--- src/rtl/mxrv_div.sv ---
// mxrv_div: multi-cycle RV32M divider (DIV, DIVU, REM, REMU) beside execute.
// Restoring shift-subtract, one quotient bit per cycle. Division by zero and
// signed overflow are resolved in START without iterating.
//
// state | meaning
// IDLE  | waiting for a request from execute
// START | classify operands; resolve special cases or load magnitudes
// CALC  | DATA_W shift-subtract iterations
// END   | result_o/rd_o valid, ready_o strobe
module mxrv_div #(
  parameter int DATA_W     = 32,
  parameter int REG_ADDR_W = 5,
  parameter int CNT_W      = 6
) (
  input  logic                  clk,
  input  logic                  rst_n,
  input  logic                  start_i,
  input  logic [DATA_W-1:0]     dividend_i,
  input  logic [DATA_W-1:0]     divisor_i,
  input  logic [2:0]            op_i,
  input  logic [REG_ADDR_W-1:0] rd_i,
  input  logic                  flush_i,
  output logic                  busy_o,
  output logic                  ready_o,
  output logic [DATA_W-1:0]     result_o,
  output logic [REG_ADDR_W-1:0] rd_o
);

  typedef enum logic [1:0] {
    S_IDLE  = 2'd0,
    S_START = 2'd1,
    S_CALC  = 2'd2,
    S_END   = 2'd3
  } state_e;

  localparam logic [DATA_W-1:0] MIN_NEG = {1'b1, {(DATA_W-1){1'b0}}};
  localparam logic [CNT_W-1:0]  CNT_LAST = CNT_W'(DATA_W - 1);

  state_e                  state_q;
  logic [2:0]              op_q;
  logic [REG_ADDR_W-1:0]   rd_q;
  // a_q holds the raw dividend until START, then the magnitude that shifts
  // out MSB-first while quotient bits shift in at the LSB.
  logic [DATA_W-1:0]       a_q;
  logic [DATA_W-1:0]       b_q;
  logic [DATA_W-1:0]       rem_q;
  logic [CNT_W-1:0]        cnt_q;
  logic                    qneg_q;
  logic                    rneg_q;
  logic                    busy_q;
  logic                    ready_q;
  logic [DATA_W-1:0]       result_q;
  logic [REG_ADDR_W-1:0]   rdo_q;

  logic                    is_signed;
  logic [DATA_W:0]         rem_sh;
  logic [DATA_W:0]         diff;
  logic                    ge;
  logic [DATA_W-1:0]       rem_d;
  logic [DATA_W-1:0]       quo_d;
  logic [DATA_W-1:0]       quo_fix;
  logic [DATA_W-1:0]       rem_fix;

  assign is_signed = ~op_q[0];

  // One restoring step plus the sign fix applied to its outcome on the last step.
  always_comb begin
    rem_sh  = {rem_q, a_q[DATA_W-1]};
    diff    = rem_sh - {1'b0, b_q};
    ge      = (rem_sh >= {1'b0, b_q});
    rem_d   = ge ? diff[DATA_W-1:0] : rem_sh[DATA_W-1:0];
    quo_d   = {a_q[DATA_W-2:0], ge};
    quo_fix = qneg_q ? (~quo_d + 1'b1) : quo_d;
    rem_fix = rneg_q ? (~rem_d + 1'b1) : rem_d;
  end

  // Sequencer FSM with registered outputs.
  always_ff @(posedge clk or negedge rst_n) begin
    if (!rst_n) begin
      state_q  <= S_IDLE;
      op_q     <= '0;
      rd_q     <= '0;
      a_q      <= '0;
      b_q      <= '0;
      rem_q    <= '0;
      cnt_q    <= '0;
      qneg_q   <= 1'b0;
      rneg_q   <= 1'b0;
      busy_q   <= 1'b0;
      ready_q  <= 1'b0;
      result_q <= '0;
      rdo_q    <= '0;
    end else if (flush_i) begin
      // Abort whatever is in flight; result_o/rd_o keep the last delivered value.
      state_q <= S_IDLE;
      busy_q  <= 1'b0;
      ready_q <= 1'b0;
    end else begin
      case (state_q)
        S_IDLE: begin
          ready_q <= 1'b0;
          if (start_i) begin
            a_q     <= dividend_i;
            b_q     <= divisor_i;
            op_q    <= op_i;
            rd_q    <= rd_i;
            busy_q  <= 1'b1;
            state_q <= S_START;
          end
        end
        S_START: begin
          if (b_q == '0) begin
            // Quotient all ones, remainder is the dividend untouched.
            result_q <= op_q[1] ? a_q : '1;
            rdo_q    <= rd_q;
            ready_q  <= 1'b1;
            busy_q   <= 1'b0;
            state_q  <= S_END;
          end else if (is_signed && (a_q == MIN_NEG) && (b_q == '1)) begin
            result_q <= op_q[1] ? '0 : MIN_NEG;
            rdo_q    <= rd_q;
            ready_q  <= 1'b1;
            busy_q   <= 1'b0;
            state_q  <= S_END;
          end else begin
            a_q     <= (is_signed && a_q[DATA_W-1]) ? (~a_q + 1'b1) : a_q;
            b_q     <= (is_signed && b_q[DATA_W-1]) ? (~b_q + 1'b1) : b_q;
            qneg_q  <= is_signed & (a_q[DATA_W-1] ^ b_q[DATA_W-1]);
            rneg_q  <= is_signed & a_q[DATA_W-1];
            rem_q   <= '0;
            cnt_q   <= '0;
            state_q <= S_CALC;
          end
        end
        S_CALC: begin
          rem_q <= rem_d;
          a_q   <= quo_d;
          cnt_q <= cnt_q + 1'b1;
          if (cnt_q == CNT_LAST) begin
            result_q <= op_q[1] ? rem_fix : quo_fix;
            rdo_q    <= rd_q;
            ready_q  <= 1'b1;
            busy_q   <= 1'b0;
            state_q  <= S_END;
          end
        end
        S_END: begin
          // A start_i seen here is dropped; the next request comes from IDLE.
          ready_q <= 1'b0;
          state_q <= S_IDLE;
        end
        default: begin
          busy_q  <= 1'b0;
          ready_q <= 1'b0;
          state_q <= S_IDLE;
        end
      endcase
    end
  end

  assign busy_o   = busy_q;
  assign ready_o  = ready_q;
  assign result_o = result_q;
  assign rd_o     = rdo_q;

endmodule

--- config.mk ---
export PLATFORM = asap7
export DESIGN_NAME = mxrv_div
export DESIGN_NICKNAME = d
export VERILOG_FILES = /design/src/rtl/mxrv_div.sv
export SDC_FILE = /design/constraint.sdc
export NUM_CORES = 1
export LEC_CHECK = 0
export ABC_CLOCK_PERIOD_IN_PS = 550
export BUFFER_PORTS_ARGS = -buffer_cell BUFx2_ASAP7_75t_R
export CAP_MARGIN = 0
export CORE_MARGIN = 0.75
export CORE_UTILIZATION = 62
export CORNER = BC
export CTS_CLUSTER_DIAMETER = 50
export DETAILED_ROUTE_END_ITERATION = 8
export PLACE_DENSITY_LB_ADDON = 0.12
export SETUP_SLACK_MARGIN = 20.0
export SYNTH_ARGS = -nofsm -noshare
export SYNTH_HDL_FRONTEND = slang
export SYNTH_SLANG_ARGS = --single-unit
--- constraint.sdc ---
# times in ps, capacitances in fF
create_clock -name clk -period 550 [get_ports clk]
set_input_delay 55 -clock clk [delete_from_list [all_inputs] [get_ports clk]]
set_output_delay 55 -clock clk [all_outputs]
set_load 2 [all_outputs]
; ---- Word-level counts from Yosys, hierarchy flattened
; Index checks and enable logic that the tools add are counted.
[totals]
register_bits = 152
elab_cells = 114
inputBits = 76
out_inout_bits = 39
[classes]
reduce_logical = 20
magnitude_cmp = 1
muxes = 47
n_bitwise = 11
addsub = 6
eq_ne = 16
[op_table]
columns = cell, n
row1 = 2-to-1 mux 32 bit, 19
row2 = one-hot mux 32 bit (2 select lines), 3
row3 = "adder 32 x 1 -> 32 bit, second input constant", 4
row4 = inverter 32 bit, 4
row5 = one-hot mux 32 bit (3 select lines), 1
row6 = "== test 32 bit, second input constant", 2
row7 = >= comparator 33 x 32 -> 1 bit, 1
row8 = zero test 32 bit, 1
row9 = subtractor 32 bit, 1
row10 = AND reduction 4 bit, 4
row11 = 2-to-1 mux 5 bit, 3
row12 = 2-to-1 mux 6 bit, 2
row13 = "!= test 2 bit, second input constant", 6
row14 = one-hot mux 6 bit (2 select lines), 1
row15 = AND reduction 6 bit, 2
row16 = 2-to-1 mux 1 bit, 11
row17 = one-hot mux 5 bit (2 select lines), 1
row18 = "!= test 3 bit, second input constant", 3
row19 = one-hot mux 2 bit (4 select lines), 1
row20 = "adder 6 x 1 -> 6 bit, second input constant", 1
row21 = "== test 6 x 5 -> 1 bit, second input constant", 1
row22 = 2-to-1 mux 2 bit, 3
row23 = one-hot mux 1 bit (3 select lines), 2
row24 = "== test 2 bit, second input constant", 2
row25 = other kinds (13), 22

; ---- Logic depth before layout (Yosys ltp)
; Gate-level depths: netlist of run 1.
[logic_depth]
depth_word = 8
ltp_mapped = 19

; ---- Worst setup path before layout of run 1
; Ideal clock, no wire load.
[synth_timing]
kind = reg2reg
start = register rem_q[16]
end = register result_q[29], in the netlist result_o[29]
path_stages_with_launch = 16
setup_time_ps = 14.9
arrival_time_ps = 417.1
required_ps = 535.1
slack_ps = 118.0
path_buffers = 1
path_cell_list = DFFASRHQNx1 > XNOR2x2 > AND4x2 > AND2x4 > AND2x4 > AND4x1 > AOI221x1 > OA211x2 > AO21x2 > OR4x1 > BUFx6f > OR4x2 > OA31x2 > XNOR2x1 > OR4x1 > NAND2x1
[synth_between]
elab_chain_len = 8
[synth_rtl]
columns = item, line
row1 = start: declaration, 46  ; logic [DATA_W-1:0] rem_q;
row2 = start signal: assignment, 136  ; rem_q <= rem_d;
row3 = subtractor 32 bit / >= comparator 33 x 32 -> 1 bit (equally long branches), "69, 70"
row4 = 2-to-1 mux 32 bit, 71  ; rem_d = ge ? diff[DATA_W-1:0] : rem_sh[DATA_W-1:0];
row5 = inverter 32 bit, 74  ; rem_fix = rneg_q ? (~rem_d + 1'b1) : rem_d;
row6 = adder 32 x 1 -> 32 bit, 74
row7 = 2-to-1 mux 32 bit, 74
row8 = 2-to-1 mux 32 bit *, 140  ; result_q <= op_q[1] ? rem_fix : quo_fix;
row9 = 2-to-1 mux 32 bit *, 139  ; if (cnt_q == CNT_LAST) begin
row10 = one-hot mux 32 bit (2 select lines) *, 99  ; case (state_q)
row11 = end signal: assignment, 114  ; result_q <= op_q[1] ? a_q : '1;
row12 = end signal: assignment, 120  ; result_q <= op_q[1] ? '0 : MIN_NEG;
row13 = end signal: assignment, 140
row14 = end: declaration, 52  ; logic [DATA_W-1:0] result_q;
; Every way passes the cells marked *; elsewhere a longest branch is shown, timed or not. The select of a mux whose other input is x is not followed.
; A chain may end at the register's enable or synchronous reset.

; ---- Worst setup path after layout of run 1
[layout_timing]
start = register b_q[0]
end = register result_q[5], in the netlist result_o[5]
[layout_between]
elab_chain_len = 8
[layout_rtl]
columns = item, line
row1 = start: declaration, 45  ; logic [DATA_W-1:0] b_q;
row2 = start signal: assignment, 104  ; b_q <= divisor_i;
row3 = start signal: assignment, 127  ; b_q <= (is_signed && b_q[DATA_W-1]) ? (~b_q + 1'b1) : b_q;
row4 = subtractor 32 bit / >= comparator 33 x 32 -> 1 bit (equally long branches), "69, 70"
row5 = 2-to-1 mux 32 bit, 71
row6 = inverter 32 bit, 74
row7 = adder 32 x 1 -> 32 bit, 74
row8 = 2-to-1 mux 32 bit, 74
row9 = 2-to-1 mux 32 bit, 140
row10 = 2-to-1 mux 32 bit, 139
row11 = one-hot mux 32 bit (2 select lines), 99
; Parallel ways exist; a longest one is shown, timed or not. The select of a mux whose other input is x is not followed.

==> key figures, run 1 <==
Status
  – Status: finished clean

Floorplanning
  – Starting density of the core: 0.624
  – Die H: approximately 21 um
  – Rows: 70
  – I/O pin total: ~120
  – Die X: around 21 um
  – Total die area: 421 sq um
  – CORE AREA: 359 sq um

Worst setup path
  – Cell family with the largest share of critical-path delay: simple AND/OR/NAND/NOR gates
  – Worst-path fanout max: 36
  – WS Path Type: flip-flop to flip-flop
  – CP bufs+invs: 0
  – Max stage delay on crit path: around 68 ps
  – Critical Path RT: 610 ps
  – Slowest CP cell: DFFASRHQNx1
  – Worst setup SP type: flip-flop
  – CP Data Arrival Time: just under 600 ps
  – Worst R2R Setup Slack: 25 ps
  – Crit-path cells: AND3x2 > AND4x2 > AND4x1 > AND4x1 > AND3x1 > AND2x2 > AND5x1 > AND4x2 > AND2x4 > OA31x2 > NAND2x2 > AO221x1 > OA21x2
  – CP Capture Type: flip-flop

Logic synthesis
  – Top cell type's share of synthesized area: 0.257
  – Mapped cell area: 224 sq um
  – Top post-synthesis cells by count: AO21x1, INVx1, DFFASRHQNx1, AND3x1, BUFx2
  – #FFs+latches synth: about 150
  – Syn Inst Count: around 1800
  – Cell variety after synth: approximately 50
  – Synthesis Warnings: 1
  – Sequential fraction of the synthesis area: 0.257
  – Post-synth top area cell: DFFASRHQNx1
  – Syn avg cell area: approximately 0.12 sq um
  – Count leader, synth: AO21x1
  – Top cells by area, synth: DFFASRHQNx1, AO21x1, XNOR2x2, AND3x1, OA211x2
  – Fraction of registers with async set or reset after synthesis: 1.00
  – Primary FF master, synth: DFFASRHQNx1

Power and ir drop
  – Pwr Density: 19000 nW/um^2
  – Worst vdd ir: 8100 uV
  – Pleak: about 140 nW

CTS
  – CTS clk-pin slew, worst paths: between 10 and 15 ps
  – Clk root buf: BUFx4
  – TritonCTS buffer count: 17
  – Worst-Skew Late Latency: 68 ps
  – Post-CTS setup buffers: 0
  – Clock sinks: between 150 and 200
  – TritonCTS clock tree: done
  – CTS H-tree lvls: 4
  – Clk buf depth: 2

Detailed routing
  – Drt wl/cell: 2.68 um
  – Via count: approximately 19000
  – DRT iter0 DRCs: roughly 500
  – Post-route ant nets: 0
  – Routed WL: a little under 6000 um
  – 1st-pass router iterations: 5
  – DRC: 0
  – Vias per std cell: a little under 9

STA
  – Worst Max-Slew Pin Slew: between 200 and 300 ps
  – Tmin final: around 530 ps
  – Tcrit/Tclk final: 0.955
  – RSZ-0062 raised after global routing: no
  – Achievable frequency: about 1.9 GHz
  – Worst slew margin: 0.196
  – Final setup vio count: 0
  – Max Slew Vio Count: 0
  – Final hold vios: 0
  – Fin worst setup slack: roughly 25 ps
  – Fin Clk Skew: 6.03 ps
  – TNS Setup: 0 ps

Placed design
  – HPWL after DPL: approximately 4300 um
  – Buffers added on ports: about 110
  – Dpl ws: between 30 and 40 ps
  – Gpl congestion: 0.619

Min path
  – Hold WC Path Type: input port to flip-flop

Global route
  – Total GRT Usage: 0.167
  – Largest net degree at the start of global routing: 87
  – Vias in the first global route: around 16000
  – First-pass GRT wire length: between 8000 and 9000 um
  – Global route total overflow: 0

Cells and area
  – # diodes: 0
  – Fraction of layout cells with a size suffix above 1: 0.337
  – Area growth, synth to finish: 8.20%
  – Nets: between 2000 and 2500

Flow run
  – Max_cap viols: 0
==> layout make-up <==
type	instances	area (sq um)
clock buffer	17	3.37
clock inverter	15	2.90
fill	2060	117
inverter	159	6.95
multi-input combinational	1374	148
sequential	152	57.6
tap	140	4.08
tie	152	6.65
timing repair buffer	164	13.0
==> sequential cells by signal, summed over array words and instances (netlist names) <==
signal    cells
a_q          32
b_q          32
rem_q        32
result_o     32
cnt_q         6
rd_o          5
rd_q          5
op_q          2
state_q       2
busy_o        1
qneg_q        1
ready_o       1
rneg_q        1
==> worst min-delay path, stage by stage <==
cell and delay (ps):
BUFx2 11, OAI21x1 9, AOI22x1 7
==> through the flow <==
stage	util	power, mW	cell area (sq um)	hold WS [ps]	std cells
after global placement	0.655	4.13	235	38.9	2131
after global routing	0.675	4.73	243	0.484	2173
after detailed placement	0.656	4.16	236	39.5	2132
after CTS	0.675	4.57	242	0.303	2171
final	0.675	4.61	243	2.68	2173
after floorplan	-	3.77	231	36.9	1984
==> routing by layer <==
metal	wire [um]	global-route usage	vias up
M1	-	-	6737
M2	1930	0.401	10200
M3	2790	0.330	1728
M4	965	0.0536	154
M5	138	0.0327	6
M6	3	0	0
M7	0	0	-
==> layout by cell type (no fill, tap or decap), drive strengths merged, types with 82 or more instances in the layout <==
cell,synthesis,routed
AND2,103,103
AND3,133,133
AO21,279,279
BUF,147,181
DFFASRHQN,152,152
INV,159,168
NAND2,97,97
OA21,93,93
OA211,82,82
TIEHI,1,152
XNOR2,117,117
==> repair_timing <==
action / 4_1_cts / 5_1_grt
setup endpoints to repair: 0 / 4
hold endpoints to repair: 7 / 2
resized for setup: 0 / 1
hold buffers: 7 / 2
==> final timing paths <==
path,from,cells past startpoint,to
min in group asynchronous,rst_n,1,b_q[26]
min,divisor_i[3],3,b_q[3]
min reg2reg,result_o[17],1,result_o[17]
max reg2reg,b_q[0],13,result_o[5]
max,b_q[0],13,result_o[5]
max in group asynchronous,rst_n,2,a_q[6]
==> logic make-up after synthesis <==
kind of cell    Yosys count  synth area share
flops                   152             0.257
other cells               1          0.000195
buf+inv                 306            0.0827
compound gates          649             0.317
simple gates            577             0.238
xor+xnor                137            0.0985
fa+ha+maj                11           0.00676
==> report_power, final <==
group | internal (mW) | switching (mW) | total, mW
registers | 0.595 | 0.239 | 0.833
clock network | 0.196 | 0.208 | 0.404
logic | 1.70 | 1.67 | 3.37
Note: power is estimated with default switching activity, not from simulation.
==> run 2, diff against run 1 <==
- PLACE_DENSITY: not set -> 0.9
- PLACE_DENSITY_LB_ADDON: 0.12 -> not set
==> run 2 against run 1 <==
Compared with the run above: cell area is 0.20% lower; sequential share of layout area about the same; critical path depth is 1 higher; via count grew 3.1%; wire length about the same; fmax grew 2.1%; total power is 0.33% higher; sequential power barely moved; worst hold slack worse by 0.17 ps; cell count about the same; clock power is 2% lower.
==> key figures, run 2 (synthesis gave the netlist of run 1 again) <==
Min path
  – Worst Hold End: rd_q[3]
  – Hold Startpoint: rd_i[3]
  – Hold Path Cell Cnt: 2 (-1)
  – Hold WC Path Type: input port to flip-flop

Detailed routing
  – Routed WL: 5830 um (about the same)
  – Via count: 19400 (+3.1%)
  – Vias per std cell: 8.92 (+3.2%)
  – DRC: 0 (unchanged)
  – Post-route ant nets: 0 (unchanged)
  – 1st-pass router iterations: 5 (unchanged)
  – DRT iter0 DRCs: 800 (+57%)
  – Drt wl/cell: 2.68 um (+0.14%)

Cells and area
  – Cell area after layout: 242 sq um (-0.20%)
  – Fraction of layout cells with a size suffix above 1: 0.336 (-0.00114)
  – Nets: 2095 (-0.095%)
  – Storage cell area: 57.6 sq um (unchanged)
  – # diodes: 0 (unchanged)
  – Commonest non-fill, non-tap cell in the layout: AO21x1
  – Area growth, synth to finish: 7.98%
  – Most frequent cells in the layout: AO21x1, INVx1, DFFASRHQNx1, TIEHIx1, AND3x1
  – Fillers: 1776 (-14%)
  – Area occupied by multi-input gates: 148 sq um (about the same)
  – Final Non-Filler Cells: 2171 (-0.092%)

STA
  – Tmin final: 515 ps (-10.7 ps)
  – Tcrit/Tclk final: 0.936 (-0.0194)
  – TNS Setup: 0 ps (unchanged)
  – Final setup vio count: 0 (unchanged)
  – Max Slew Vio Count: 0 (unchanged)
  – Worst Max-Slew Pin Slew: 313 ps (+55.5 ps)
  – Achievable frequency: 1.94 GHz (+2.1%)
  – Worst slew margin: 0.0225 (-0.173)
  – RSZ-0062 raised after global routing: no
  – Fin Clk Skew: 5.13 ps (-0.899 ps)
  – Final hold vios: 0 (unchanged)

Placed design
  – DP Cell Count: 2129 (-0.14%)
  – Buffers added on ports: 113 (unchanged)
  – Gpl congestion: 0.631 (+2.0%)
  – HPWL after DPL: 4250 um (-1.2%)
  – Post-DP Area: 235 sq um (-0.12%)

Worst setup path
  – WS Path Type: flip-flop to flip-flop
  – FF-to-FF path depth: 14 (+1)
  – Reg2reg end: result_o[28]
  – CP Data Arrival Time: 567 ps (-19 ps)
  – Worst R2R Setup Slack: 35 ps (+11 ps)
  – Crit Reg-Reg Startpoint: a_q[31]
  – Worst setup SP type: flip-flop
  – Worst-path fanout max: 27 (-25%)
  – Critical Path RT: 602 ps (-8 ps)
  – CP Capture Type: flip-flop

Power and ir drop
  – Total power: 4.63 mW (+0.33%)
  – Worst vdd ir: 7770 uV (-4.1%)
  – Pleak: 144 nW (-0.11%)
  – Pwr Density: 19100 nW/um^2 (+0.54%)

CTS
  – CTS clk-pin slew, worst paths: 15 ps (about the same)
  – TritonCTS buffer count: 17 (unchanged)
  – TritonCTS clock tree: done
  – CTS H-tree lvls: 4 (unchanged)
  – CTS resizes: 0 (unchanged)
  – Clk buf depth: 2 (unchanged)
  – Clock sinks: 152 (unchanged)
  – Worst-Skew Late Latency: 67 ps (about the same)
  – Clk root buf: BUFx4

Floorplanning
  – Die H: 20.5 um (unchanged)
  – CORE AREA: 359 sq um (unchanged)
  – Die X: 20.5 um (unchanged)
  – I/O pin total: 115 (unchanged)
  – Rows: 70 (unchanged)
  – Total die area: 421 sq um (unchanged)
  – Starting density of the core: 0.624 (unchanged)

Global route
  – Largest net degree at the start of global routing: 88 (+1.1%)
  – Global route total overflow: 0 (unchanged)
  – First-pass GRT wire length: 8760 um (about the same)
  – Total GRT Usage: 0.165 (-0.00174)
  – Vias in the first global route: 16700 (+2.8%)

Status
  – Status: finished clean

Flow run
  – Max_cap viols: 0 (unchanged)
==> run 2: changes by cell type in the layout (fill, tap and decap cells not counted), moves of 2 or more <==
cell	delta
INVx5	-3
CKINVDCx5p33	+3
CKINVDCx6p67	-4
INVx4	+2
==> run 2: through the flow <==
stage               setup slack (ps)  hold WS (ps)   util
CTS                             33.2         0.245  0.672
finish                          35.2          2.51  0.674
global placement                42.2          38.2  0.654
global route                    31.9         0.351  0.674
floorplan                        118          36.9      -
detailed placement              37.1          38.8  0.655
==> run 2: worst max-delay path: stages (launching register included) <==
cell	delay [ps]
DFFASRHQNx1	63
INVx1	27
OA222x2	30
OR3x1	29
AO221x1	35
AO21x2	29
NAND3x2	40
AO21x1	24
XNOR2x2	33
OR4x1	47
OR3x1	46
OA31x2	25
XOR2x2	26
AO21x1	14
AO221x1	18
==> run 2: cell type report <==
type / instances / area share
Multi-Input combinational cell: 1374 / 0.611
Sequential cell: 152 / 0.238
Timing Repair Buffer: 162 / 0.0531
Inverter: 159 / 0.0287
Tie cell: 152 / 0.0275
Tap cell: 140 / 0.0169
Clock buffer: 19 / 0.0149
Clock inverter: 13 / 0.00964
==> run 2: worst max path at each step <==
stage / endpoint / from / slack [ps] / depth (start not counted)
floorplan: result_o[29] / rem_q[16] / 118 / 15
global placement: result_o[28] / b_q[16] / 42 / 15
detailed placement: result_o[28] / b_q[16] / 37 / 15
CTS: result_o[28] / b_q[16] / 33 / 15
global route: result_o[28] / a_q[31] / 32 / 14
finish: result_o[28] / a_q[31] / 35 / 14
==> run 2: metal layers <==
metal	vias to the layer above	track usage	routed length [um]
M6	0	0	2
M2	10300	0.375	1680
M1	6734	-	-
M4	238	0.0530	1050
M7	-	0	0
M3	2145	0.344	2930
M5	2	0.0336	162
==> run 2: where the power goes <==
part	leakage [nW]	switching, mW	internal [mW]
Clock	4.42	0.196	0.201
Sequential	17.0	0.239	0.595
Combinational	122	1.69	1.71
Total	144	2.12	2.51
==> run 2: repair_timing <==
item	CTS	global route
setup buffers	0	3
endpoints found under the hold margin	3	4
hold buffers	3	4
endpoints found under the setup margin	0	3
==> run 3, diff against run 2 <==
- SETUP_SLACK_MARGIN: 20.0 -> 50.0
==> run 3 against run 2 <==
Compared with the run above: non-clock buffer count grew 17; sequential share of layout area shrank 0.20 points; clock skew grew 0.40 ps; clock-buffer cell count is the same; register-to-register slack gained 16 ps; first-iteration DRC count grew 5.6%; global-route usage is essentially flat; critical path type unchanged.
==> key figures, run 3 (synthesis gave the netlist of run 1 again) <==
Status
  – Status: finished clean

Detailed routing
  – M3 wire len: 2940 um (+0.48%)
  – DRC: 0 (unchanged)
  – Drt wl/cell: 2.69 um (about the same)
  – Vias per std cell: 8.87 (-0.56%)
  – 1st-pass router iterations: 4 (-1)
  – DRT iter0 DRCs: 845 (+5.6%)
  – Routed WL: 5880 um (+0.93%)
  – Post-route ant nets: 0 (unchanged)
  – Via count: 19400 (+0.31%)
  – M2 WL: 1700 um (+0.89%)
  – M4 wire len: 1070 um (+2.2%)

Placed design
  – Gpl congestion: 0.631 (unchanged)
  – HPWL after DPL: 4250 um (unchanged)
  – Buffers added on ports: 113 (unchanged)
  – DP Cell Count: 2129 (unchanged)

Cells and area
  – Fillers: 1756 (-1.1%)
  – Nets: 2114 (+0.91%)
  – # diodes: 0 (unchanged)
  – Storage cell area: 57.6 sq um (unchanged)
  – Fraction of layout cells with a size suffix above 1: 0.343 (+0.00664)
  – Final Non-Filler Cells: 2190 (+0.88%)
  – Most frequent cells in the layout: AO21x1, INVx1, DFFASRHQNx1, TIEHIx1, AND3x1
  – Area growth, synth to finish: 8.89%
  – Area occupied by multi-input gates: 148 sq um (+0.29%)
  – Commonest non-fill, non-tap cell in the layout: AO21x1

Power and ir drop
  – Worst vdd ir: 7850 uV (+0.99%)
  – Internal: 2.52 mW (+0.67%)
  – Sequential share of power: 0.178 (-0.002)
  – Pleak: 145 nW (+1.1%)
  – Switching portion of total power: 0.458 (-0.000733)
  – Net Sw Power: 2.13 mW (+0.38%)
  – Logic gate share of total power: 0.737 (+0.003)
  – Clock power share: 0.085 (about the same)
  – Pwr Density: 19100 nW/um^2 (-0.30%)

Worst setup path
  – Critical Path RT: 600 ps (-2 ps)
  – CP Data Arrival Time: 549 ps (-18 ps)
  – WS Path Type: flip-flop to flip-flop
  – Worst setup SP type: flip-flop
  – Worst-path fanout max: 18 (-33%)
  – CP Capture Type: flip-flop

Global route
  – Global route total overflow: 0 (unchanged)
  – Vias in the first global route: 16700 (+0.036%)
  – Largest net degree at the start of global routing: 88 (unchanged)
  – First-pass GRT wire length: 8770 um (+0.10%)
  – Total GRT Usage: 0.165 (+0.000234)

STA
  – Tmin final: 499 ps (-16.2 ps)
  – Tcrit/Tclk final: 0.907 (-0.0295)
  – TNS Setup: 0 ps (unchanged)
  – Final setup vio count: 0 (unchanged)
  – Worst slew margin: 0.0892 (+0.0668)
  – Fin Clk Skew: 5.54 ps (+0.405 ps)
  – RSZ-0062 raised after global routing: no
  – Max Slew Vio Count: 0 (unchanged)
  – Worst Max-Slew Pin Slew: 291 ps (-21.4 ps)
  – Final hold vios: 0 (unchanged)
  – Achievable frequency: 2.01 GHz (+3.3%)

Floorplanning
  – Die X: 20.5 um (unchanged)
  – Total die area: 421 sq um (unchanged)
  – Die H: 20.5 um (unchanged)
  – Starting density of the core: 0.624 (unchanged)
  – Rows: 70 (unchanged)
  – CORE AREA: 359 sq um (unchanged)
  – I/O pin total: 115 (unchanged)

CTS
  – CTS H-tree lvls: 4 (unchanged)
  – TritonCTS buffer count: 17 (unchanged)
  – CTS clk-pin slew, worst paths: 13 ps (-3 ps)
  – Clk buf depth: 2 (unchanged)
  – TritonCTS clock tree: done
  – Clk root buf: BUFx4
  – Worst-Skew Late Latency: 68 ps (about the same)
  – Clock sinks: 152 (unchanged)

Flow run
  – Max_cap viols: 0 (unchanged)

Min path
  – Hold WC Path Type: input port to flip-flop
-- run 3: changes by cell type in the layout (fill, tap and decap cells not counted), sizes merged --
cell   change
NAND3      +1
BUF       +17
AOI21      +1
-- run 3: layout make-up --
cell class,count,area share
Sequential cell,152,0.236
Multi-Input combinational cell,1376,0.608
Tie cell,152,0.0272
Clock inverter,13,0.00956
Timing Repair Buffer,179,0.0592
Clock buffer,19,0.0148
Inverter,159,0.0285
Tap cell,140,0.0167
-- run 3: worst max-delay path, cell delays in order (launching register included) --
cell         delay (ps)
DFFASRHQNx1          59
AND3x4               30
AND4x2               34
AND4x1               33
AND4x1               34
AND3x1               26
AND2x2               21
AND5x1               38
AND4x2               36
AND2x4               22
AO21x1               17
OR3x1                23
AOI21x1              23
BUFx6f               24
BUFx3                20
OAI21x1               6
AO22x1               21
-- run 3: timing repair --
item | 4_1_cts | 5_1_grt
hold buffers | 3 | 4
setup buffers | 3 | 17
resized for setup | 0 | 4
hold endpoints to repair | 3 | 4
pin swaps | 2 | 2
gates cloned | 0 | 2
endpoints found under the setup margin | 9 | 35
-- run 3: path summary, 6_finish.rpt --
path	from	to	slack (ps)	depth (start not counted)
max	b_q[0]	a_q[29]	51	16
min	rd_i[3]	rd_q[3]	3	2
max reg2reg	b_q[0]	a_q[29]	51	16
min reg2reg	result_o[13]	result_o[13]	39	1
max in group asynchronous	rst_n	rem_q[22]	413	2
min in group asynchronous	rst_n	b_q[23]	10	1
-- run 3: power groups by stage --
stage               registers (mW)  clock network, mW  logic (mW)
floorplan                    0.720                  0        3.05
global route                 0.835              0.410        3.51
global placement             0.831                  0        3.26
detailed placement           0.835                  0        3.30
CTS                          0.827              0.396        3.33
finish                       0.826              0.397        3.43
-- run 3: layer usage --
layer,global-route usage,vias to the layer above,part of all wire
M3,0.344,2145,0.50
M6,0,0,0.00051
M7,0,-,0
M5,0.0342,8,0.028
M1,-,6776,-
M4,0.0530,217,0.18
M2,0.375,10300,0.29
-- run 3: metrics by stage --
step                      power (mW)  cell area (sq um)  hold slack [ps]   util  worst slack (ps)
after floorplan                 3.77                231             36.9      -               118
after global placement          4.09                235             38.2  0.654              42.2
after detailed placement        4.14                235             38.8  0.655              37.1
after CTS                       4.56                242            0.245  0.673              50.1
after global routing            4.75                244            0.351  0.679              50.2
final                           4.65                244             2.86  0.679              51.4
